===== src/rtl/fetch_unit.sv =====
// Instruction fetch stage: owns the fetch PC, talks to instruction memory over a
// valid/ready request + valid-only response handshake, and buffers words in a 2-entry queue.
module fetch_unit #(
  parameter logic [31:0] RESET_PC  = 32'h0000_0000,
  parameter logic [31:0] NOP_INSTR = 32'h0000_0000
) (
  input  logic        clk,
  input  logic        rst,
  input  logic        stall,
  input  logic        branch_taken,
  input  logic [31:0] branch_target,
  output logic        imem_req_valid,
  input  logic        imem_req_ready,
  output logic [31:0] imem_addr,
  input  logic        imem_resp_valid,
  input  logic [31:0] imem_rdata,
  output logic [31:0] pc_out,
  output logic [31:0] instruction_out,
  output logic        if_of_enable
);

  typedef enum logic [1:0] {StIdle, StWait, StDrop} state_e;

  state_e      state_q, state_d;
  logic [31:0] fetch_pc_q, fetch_pc_d;
  logic [31:0] wait_pc_q, wait_pc_d;
  logic [1:0]  count_q, count_d;
  logic        rd_ptr_q, rd_ptr_d;
  logic        wr_ptr_q, wr_ptr_d;
  logic [31:0] fifo_pc_q    [2];
  logic [31:0] fifo_instr_q [2];

  logic pop, push, accept;
  logic room_idle, room_wait;

  always_comb begin
    pop             = !rst && (count_q != 2'd0) && !stall && !branch_taken;
    if_of_enable    = pop || (!rst && branch_taken);
    pc_out          = 32'h0;
    instruction_out = 32'h0;
    if (pop) begin
      pc_out          = fifo_pc_q[rd_ptr_q];
      instruction_out = fifo_instr_q[rd_ptr_q];
    end else if (if_of_enable) begin
      instruction_out = NOP_INSTR;
    end
  end

  // Room checks reserve a slot for the response of the request about to be issued.
  assign room_idle = ({1'b0, count_q} - 3'(pop)) < 3'd2;
  assign room_wait = ({1'b0, count_q} + 3'd1 - 3'(pop)) < 3'd2;

  always_comb begin
    imem_req_valid = 1'b0;
    case (state_q)
      StIdle:  imem_req_valid = room_idle;
      StWait:  imem_req_valid = imem_resp_valid && room_wait;
      default: imem_req_valid = 1'b0;
    endcase
    if (rst || branch_taken) imem_req_valid = 1'b0;
  end

  assign imem_addr = fetch_pc_q;
  assign accept    = imem_req_valid && imem_req_ready;
  assign push      = !rst && (state_q == StWait) && imem_resp_valid && !branch_taken;

  always_comb begin
    state_d    = state_q;
    fetch_pc_d = fetch_pc_q;
    wait_pc_d  = wait_pc_q;
    count_d    = count_q;
    rd_ptr_d   = rd_ptr_q;
    wr_ptr_d   = wr_ptr_q;
    if (branch_taken) begin
      count_d    = 2'd0;
      rd_ptr_d   = 1'b0;
      wr_ptr_d   = 1'b0;
      fetch_pc_d = branch_target & ~32'h3;
      state_d    = (state_q != StIdle && !imem_resp_valid) ? StDrop : StIdle;
    end else begin
      count_d  = count_q + 2'(push) - 2'(pop);
      rd_ptr_d = rd_ptr_q ^ pop;
      wr_ptr_d = wr_ptr_q ^ push;
      case (state_q)
        StWait:  if (imem_resp_valid) state_d = StIdle;
        StDrop:  if (imem_resp_valid) state_d = StIdle;
        default: state_d = state_q;
      endcase
      if (accept) begin
        wait_pc_d  = fetch_pc_q;
        fetch_pc_d = fetch_pc_q + 32'd4;
        state_d    = StWait;
      end
    end
  end

  always_ff @(posedge clk) begin
    if (rst) begin
      state_q    <= StIdle;
      fetch_pc_q <= RESET_PC;
      wait_pc_q  <= 32'h0;
      count_q    <= 2'd0;
      rd_ptr_q   <= 1'b0;
      wr_ptr_q   <= 1'b0;
    end else begin
      state_q    <= state_d;
      fetch_pc_q <= fetch_pc_d;
      wait_pc_q  <= wait_pc_d;
      count_q    <= count_d;
      rd_ptr_q   <= rd_ptr_d;
      wr_ptr_q   <= wr_ptr_d;
    end
  end

  // Queue storage needs no reset: entries are only read while count is non-zero.
  always_ff @(posedge clk) begin
    if (push) begin
      fifo_pc_q[wr_ptr_q]    <= wait_pc_q;
      fifo_instr_q[wr_ptr_q] <= imem_rdata;
    end
  end

endmodule


===== config.mk =====
export PLATFORM = ihp-sg13g2
export DESIGN_NAME = fetch_unit
export DESIGN_NICKNAME = d
export VERILOG_FILES = /design/src/rtl/fetch_unit.sv
export SDC_FILE = /design/constraint.sdc
export NUM_CORES = 1
export LEC_CHECK = 0
export BUFFER_PORTS_ARGS = -buffer_cell sg13g2_buf_4
export CAP_MARGIN = 20
export CORE_ASPECT_RATIO = 1.4
export CORE_MARGIN = 20
export CORE_UTILIZATION = 56
export DETAILED_ROUTE_END_ITERATION = 6
export PLACE_DENSITY = 0.82
export SLEW_MARGIN = 5
export SYNTH_ARGS = -nofsm -noshare
export SYNTH_HDL_FRONTEND = slang
export SYNTH_SLANG_ARGS = --single-unit

===== constraint.sdc =====
create_clock -name clk -period 1.7 [get_ports clk]
set_input_delay 0.34 -clock clk [delete_from_list [all_inputs] [get_ports clk]]
set_output_delay 0.34 -clock clk [all_outputs]
set_load 0.01 [all_outputs]

### After elaboration in Yosys (flattened, before gate mapping)

Memories as Yosys holds them, arrays and structs flattened. A register that Yosys moved wholly into a read port is not among the register bits.
Cells that the tools add are included.

| cells by class | value |
|---|---|
| add/subtract/negate cells | 6 |
| $lt $le $gt $ge | 2 |
| eq/ne operators | 2 |
| muxes and demuxes | 15 |
| bitwise gates (word level) | 3 |
| reductions and logical operators | 26 |

Operator list:

| kind | count |
|---|---|
| two-way mux 32 bit | 4 |
| adder 32 x 3 -> 32 bit (second input constant) | 1 |
| logical AND 1 bit | 10 |
| two-way mux 2 bit | 5 |
| < comparator 3 x 2 -> 1 bit (second input constant) | 2 |
| nonzero test 2 bit | 3 |
| nonzero test 3 bit | 2 |
| two-way mux 1 bit | 5 |
| zero test 1 bit | 4 |
| AND reduction 2 bit | 2 |
| OR reduction 2 bit | 2 |
| adder 2 x 1 -> 3 bit (second input constant) | 1 |
| subtractor 2 x 1 -> 3 bit | 1 |
| subtractor 3 x 1 -> 3 bit | 1 |
| adder 2 x 1 -> 2 bit | 1 |
| equality test 2 x 1 -> 1 bit (second input constant) | 1 |
| equality test 2 bit (second input constant) | 1 |
| zero test 2 bit | 1 |
| logical OR 1 bit | 2 |
| case mux 1 bit (2 select lines) | 1 |
| subtractor 2 x 1 -> 2 bit | 1 |
| bitwise XOR 1 bit | 2 |
| inverter 1 bit | 1 |

| word-level totals | value |
|---|---|
| flip-flop bits (word level) | 70 |
| memory bits (writable) | 128 |
| word-level logic and storage cells | 63 |
| memories | 2 |

Memories:

| name | depth | width | read ports | clocked after Yosys merged registers in | write ports | RTL line | source |
|---|---|---|---|---|---|---|---|
| fifo_instr_q | 2 | 32 | 1 | 1 | 1 | 31 | `logic [31:0] fifo_instr_q [2];` |
| fifo_pc_q | 2 | 32 | 1 | 1 | 1 | 30 | `logic [31:0] fifo_pc_q [2];` |

### Logic depth before layout (Yosys ltp)

Gate-level depths: netlist (run 1).

| depth | value |
|---|---|
| word-level depth | 12 |
| gate-level depth with buffers | 9 |

### Worst setup path before layout (run 1)

No wires, ideal clock.

| path | value |
|---|---|
| path kind | in2out |
| start | in rst |
| end | out instruction_out[22] |
| arrival | 1.287 ns |
| required time | 1.360 ns |
| slack | 0.073 ns |
| stages | 9 |
| path buffers | 5 |
| cells stage by stage | buf_2 inv_1 buf_8 nand2_2 or3_1 buf_1 buf_2 buf_1 nor2_1 |

| between the ends | value |
|---|---|
| cells in the longest elaborated chain, start to end | 5 |

Ends and longest elaborated chain:

| item | RTL line | source |
|---|---|---|
| start, declared | 8 | `input logic rst,` |
| zero test 1 bit | 37 | `pop = !rst && (count_q != 2'd0) && !stall && !branch_taken;` |
| logical AND 1 bit (3 in series) | 37 |  |
| two-way mux 32 bit | 41 | `if (pop) begin` |
| end, declared | 18 | `output logic [31:0] instruction_out,` |

No other way between the ends.

### Worst setup path after layout (run 1)

| path | value |
|---|---|
| start | reg count_q[0] |
| end | out pc_out[30] |

| between the ends | value |
|---|---|
| cells in the longest elaborated chain, start to end | 5 |

Ends and longest elaborated chain:

| item | RTL line | source |
|---|---|---|
| start, declared | 27 | `logic [1:0] count_q, count_d;` |
| start signal, assigned | 109 | `count_q <= count_d;` |
| nonzero test 2 bit | 37 |  |
| logical AND 1 bit (3 in series) | 37 |  |
| two-way mux 32 bit | 41 |  |
| end, declared | 17 | `output logic [31:0] pc_out,` |

No other way between the ends.

==> out/metrics.yaml, run 1 <==
status: "complete, but fails checks"
violations: "max-fanout violations"
synth.most_common_cell: "dfrbpq_1"
hold_path.class: "in2reg"
overflow: 0
yosys-top-cells-count: "dfrbpq_1 (190), mux2_1 (128), a21oi_1 (124), nand2_1 (94), nor2_1 (81)"
first_pass_iters: 5
diodes: 0
end_kind: "output pin"
synth_top_area_frac: 0.558
worstPathMaxFanout: 7
power.total_mw: 11.2
slew_viol_final: 0
io_pins: 168
tightest_slew_ns: 0.298
skew_ns: 0.00596
final_nets: 1400
start_kind: "flop"
yosysTopAreaCell: "dfrbpq_1"
max-cap-violations: 0
rsz0062_at_grt: "yes"
place_congestion: 0.549
antenna_found_initial: 0
die_w_um: 186
drc_errors: 0
ant_nets: 0
hold-path-cell-count: 2
die-height_um: 244
critPathKind: "reg2out"
ys.flop_type: "dfrbpq_1"
tns_ns: 0
design_area_mm2: 0.0224
dp_slack_ns: -0.00105
instances_no_fill: 1330
synth_area_per_cell_um2: 18.9
ys_top_cells_by_area: "dfrbpq_1 (56%), mux2_1 (14%), a21oi_1 (6.7%)"
ir_worst_vdd_v: 0.00683
track_usage: 0.0943
wl_metal2_mm: 17.4
place_hpwl_mm: 24.7
hold_viol_final: 0
root_buffer: "buf_8"
vias: 7149
numCtsBuffers: 49
wl_metal3_mm: 13.5
min_period_ns: 1.61
start_util: 0.572
core_mm2: 0.0291
wirelength_mm: 31.5
syn_to_final_growth_pct: 34.2
fmax_mhz: 621
rows: 53
setup_ws_ns: 0.0909
grt_pass1_wl_mm: 49.2
rr_worst_depth: 7
setup_viol_count_final: 0
synth_cell_types: 34
period_share: 0.947
drv_fanout: 1
power_density_mw_per_mm2: 501
seq_area_frac_synth: 0.558
ys_warn_count: 1
slew_headroom: 0.881
reg2reg_from: "imem_addr[12]"
grt_max_degree: 17
dp_cells: 1279
syn_inst: 883
cp.arrival_ns: 1.27
tap_cells: 0
wl_per_cell_um: 23.7
viasPerCell: 5.38
clock-sinks: 190
htreeDepth: 5
clk_pin_slew_ns: 0.03
worstHoldStart: "rst"
portBuffers: 161
power_leakage_nw: 595
cts_buffer_depth: 3
grt_pass1_vias: 7311
worstSkewPairLatency_ns: 0.37
required_ns: 1.36
tritoncts: "built"
drive_gt1_frac: 0.201
die-area_mm2: 0.0454
drtIter0Drc: 318
syn_area_mm2: 0.0167
critPathLaunch: "count_q[0]"
placed_cell_area_mm2: 0.0208
wl_metal4_um: 669
ys_ff_latch: 190
path summary, 6_finish.rpt:
kind / endpoint / slack (ns)
worst max-delay path: pc_out[30] / 0.09
worst min-delay path: imem_addr[6] / 0.13
worst max register to register: imem_addr[16] / 0.12
worst min register to register: fifo_pc_q[0][7] / 0.31
report_power, final:
part / switching (mW) / internal (mW)
clock network: 1.33 / 2.79
registers: 0.0898 / 6.36
logic: 0.293 / 0.347
worst max-delay path, cell delays in order, from the launching register on:
cell and delay [ns]:
dfrbpq_2 0.21, nor2_1 0.05, or3_2 0.21, buf_8 0.11, buf_2 0.11, nor2_1 0.10
buf_4 0.12
through the flow:
step                hold slack, ns  utilization
floorplan                    0.288            -
global placement             0.299        0.713
detailed placement           0.306        0.714
CTS                          0.110        0.766
global route                 0.113        0.768
finish                       0.130        0.768
registers in the layout, summed over array words and instances (netlist names):
register / cells
count_q: 2
fifo_instr_q: 64
fifo_pc_q: 60
imem_addr: 30
rd_ptr_q: 1
state_q: 2
wait_pc_q: 30
wr_ptr_q: 1
area by class of cell:
class                   instances  area (um^2)
fillers                      1188         6760
inverters                       8         43.5
clock inverters                 2         10.9
repair buffers                277         3460
clock buffers                  49         1500
tie cells                     194         1410
flip-flops and latches        190         9310
multi-input cells             610         6630
cell usage in the layout (no fill, tap or decap), types with 10 or more instances in the layout:
cell type / netlist / routed
tiehi: 1 / 190
dfrbpq_1: 190 / 187
buf_4: 3 / 172
mux2_1: 128 / 128
a21oi_1: 124 / 124
nand2_1: 94 / 94
nor2_1: 81 / 79
buf_1: 39 / 72
nor2b_1: 68 / 68
buf_8: 5 / 43
buf_2: 26 / 23
nand3_1: 16 / 16
buf_16: 0 / 16
o21ai_1: 15 / 15
nor3_1: 15 / 15
xor2_1: 15 / 15
inv_1: 8 / 10
metal layers:
metal   vias to the layer above  GRT usage  share of wire
Metal1                     3868          -              -
Metal2                     3153      0.248           0.55
Metal3                      128      0.141           0.43
Metal4                        0          0          0.021
Metal5                        -          0              0
cells by family after synthesis:
logic type | synth area share
AOI/OAI and AO/OA | 0.0825
muxes | 0.139
DFF | 0.558
and+or+nand+nor | 0.155
xor gates and xnor gates | 0.0200
other | 0.000871
buffers and inverters | 0.0434
timing repair:
item                                    4_1_cts  5_1_grt
pin swaps                                     1        1
hold buffers                                  0        0
gates resized for setup                       6       18
endpoints found under the setup margin       34       54
setup buffers                                 0        0
(Power assumes the default switching activity.)
==> run 2: changes to the inputs <==
PLACE_DENSITY = 0.81   (was 0.82)
==> run 2 against run 1 <==
Compared with the run above:
- the flow still finishes with violations (max-fanout violations)
- clock skew rose by 0.0012 ns
- critical path depth did not move
- fmax rose by 1.8%
- clock power barely moved
- combinational power fell by 3.9%
- core utilization fell by 1.0 points
- critical endpoint is now instruction_out[2]
==> out/metrics.yaml, run 2 (synthesis gave the netlist of run 1 again) <==
status: "complete, but fails checks"
violations: "max-fanout violations"
hold-path-cell-count: 2
reg.largest.list: "fifo_instr_q x64, fifo_pc_q x60"
max-cap-violations: 0
worstSkewPairLatency_ns: 0.37
ant_nets: 0
cp_slowest_cell: "dfrbpq_2"
tap_cells: 0
first_pass_iters: 4
grt_pass1_vias: 7237
ctsHoldBuffers: 0
tightest_slew_ns: 0.264
reg2reg_from: "imem_addr[10]"
start_util: 0.572
wl_per_cell_um: 23.5
skew_ns: 0.00719
largest_register: "fifo_instr_q"
drive_gt1_frac: 0.196
setup_ws_ns: 0.120
critPathKind: "reg2out"
overflow: 0
final_nets: 1384
die-height_um: 244
drc_errors: 0
crit_path_max_incr_delay_ns: 0.21
rsz0062_at_grt: "yes"
ir_worst_vdd_v: 0.00540
clk_pin_slew_ns: 0.03
numCtsBuffers: 49
vias: 6887
largest_reg_flops: 64
drtIter0Drc: 304
grt_max_degree: 17
die-area_mm2: 0.0454
syn_to_final_growth_pct: 32.4
die_w_um: 186
required_ns: 1.36
drv_fanout: 1
layout_common_cells: "tiehi (190), dfrbpq_1 (188), buf_4 (168)"
ctsResizeCount: 3
final_common_cell: "tiehi"
worstHoldStart: "rst"
cts_buffer_depth: 3
instances_no_fill: 1314
hold_path.class: "in2reg"
tritoncts: "built"
r2r_setup_slack_ns: 0.13
start_kind: "flop"
rr_worst_depth: 7
track_usage: 0.0923
slew_viol_final: 0
min_period_ns: 1.58
portBuffers: 161
diodes: 0
viasPerCell: 5.24
worstPathMaxFanout: 7
power_density_mw_per_mm2: 508
fmax_mhz: 633
dp_slack_ns: 0.0418
place_hpwl_mm: 24.2
slew_headroom: 0.895
end_kind: "output pin"
cp.arrival_ns: 1.24
rows: 53
power_leakage_nw: 608
tns_ns: 0
io_pins: 168
postCtsSetupBuffers: 0
dp_cells: 1263
core_mm2: 0.0291
wirelength_mm: 30.9
place_congestion: 0.548
grt_pass1_wl_mm: 47.9
antenna_found_initial: 0
critPathLaunch: "count_q[0]"
root_buffer: "buf_8"
power.total_mw: 11.2
hold_viol_final: 0
htreeDepth: 5
crit_chain: "nor2_1 -> or3_1 -> buf_4 -> buf_1 -> nor2_1 -> buf_4"
clock-sinks: 190
setup_viol_count_final: 0
period_share: 0.930
## run 2: final timing paths
kind | endpoint
max | instruction_out[2]
min | wait_pc_q[13]
max reg2reg | imem_addr[16]
min reg2reg | fifo_pc_q[0][23]
## run 2: metrics by stage
step                cell area, um^2  hold slack (ns)  utilization
floorplan                     18100            0.288            -
global placement              20500            0.298        0.704
detailed placement            20500            0.304        0.704
CTS                           22000            0.120        0.757
global route                  22100            0.118        0.758
finish                        22100            0.135        0.758
## run 2: critical path, delay by kind of cell (launching register included)
kind / cells / cell delay, ns
buf+inv: 3 / 0.35
simple gates: 3 / 0.31
flops: 1 / 0.21
## run 2: cell type report
| class | instances | area, um^2 |
|---|---|---|
| clock buffer | 49 | 1500 |
| clock inverter | 2 | 10.9 |
| fill | 1210 | 7070 |
| inverter | 8 | 43.5 |
| multi-input combinational | 610 | 6630 |
| sequential | 190 | 9310 |
| tie | 194 | 1410 |
| timing repair buffer | 261 | 3170 |
## run 2: power breakdown
| part | switching [mW] | internal (mW) | total, mW |
|---|---|---|---|
| sequential | 0.0929 | 6.36 | 6.45 |
| clock | 1.35 | 2.79 | 4.14 |
| combinational | 0.277 | 0.339 | 0.616 |
## run 2: layer usage
layer	up-vias	routed length [um]	global-route usage
Metal1	3830	-	-
Metal2	2983	17200	0.242
Metal3	72	13200	0.139
Metal4	2	486	0
Metal5	-	6	0
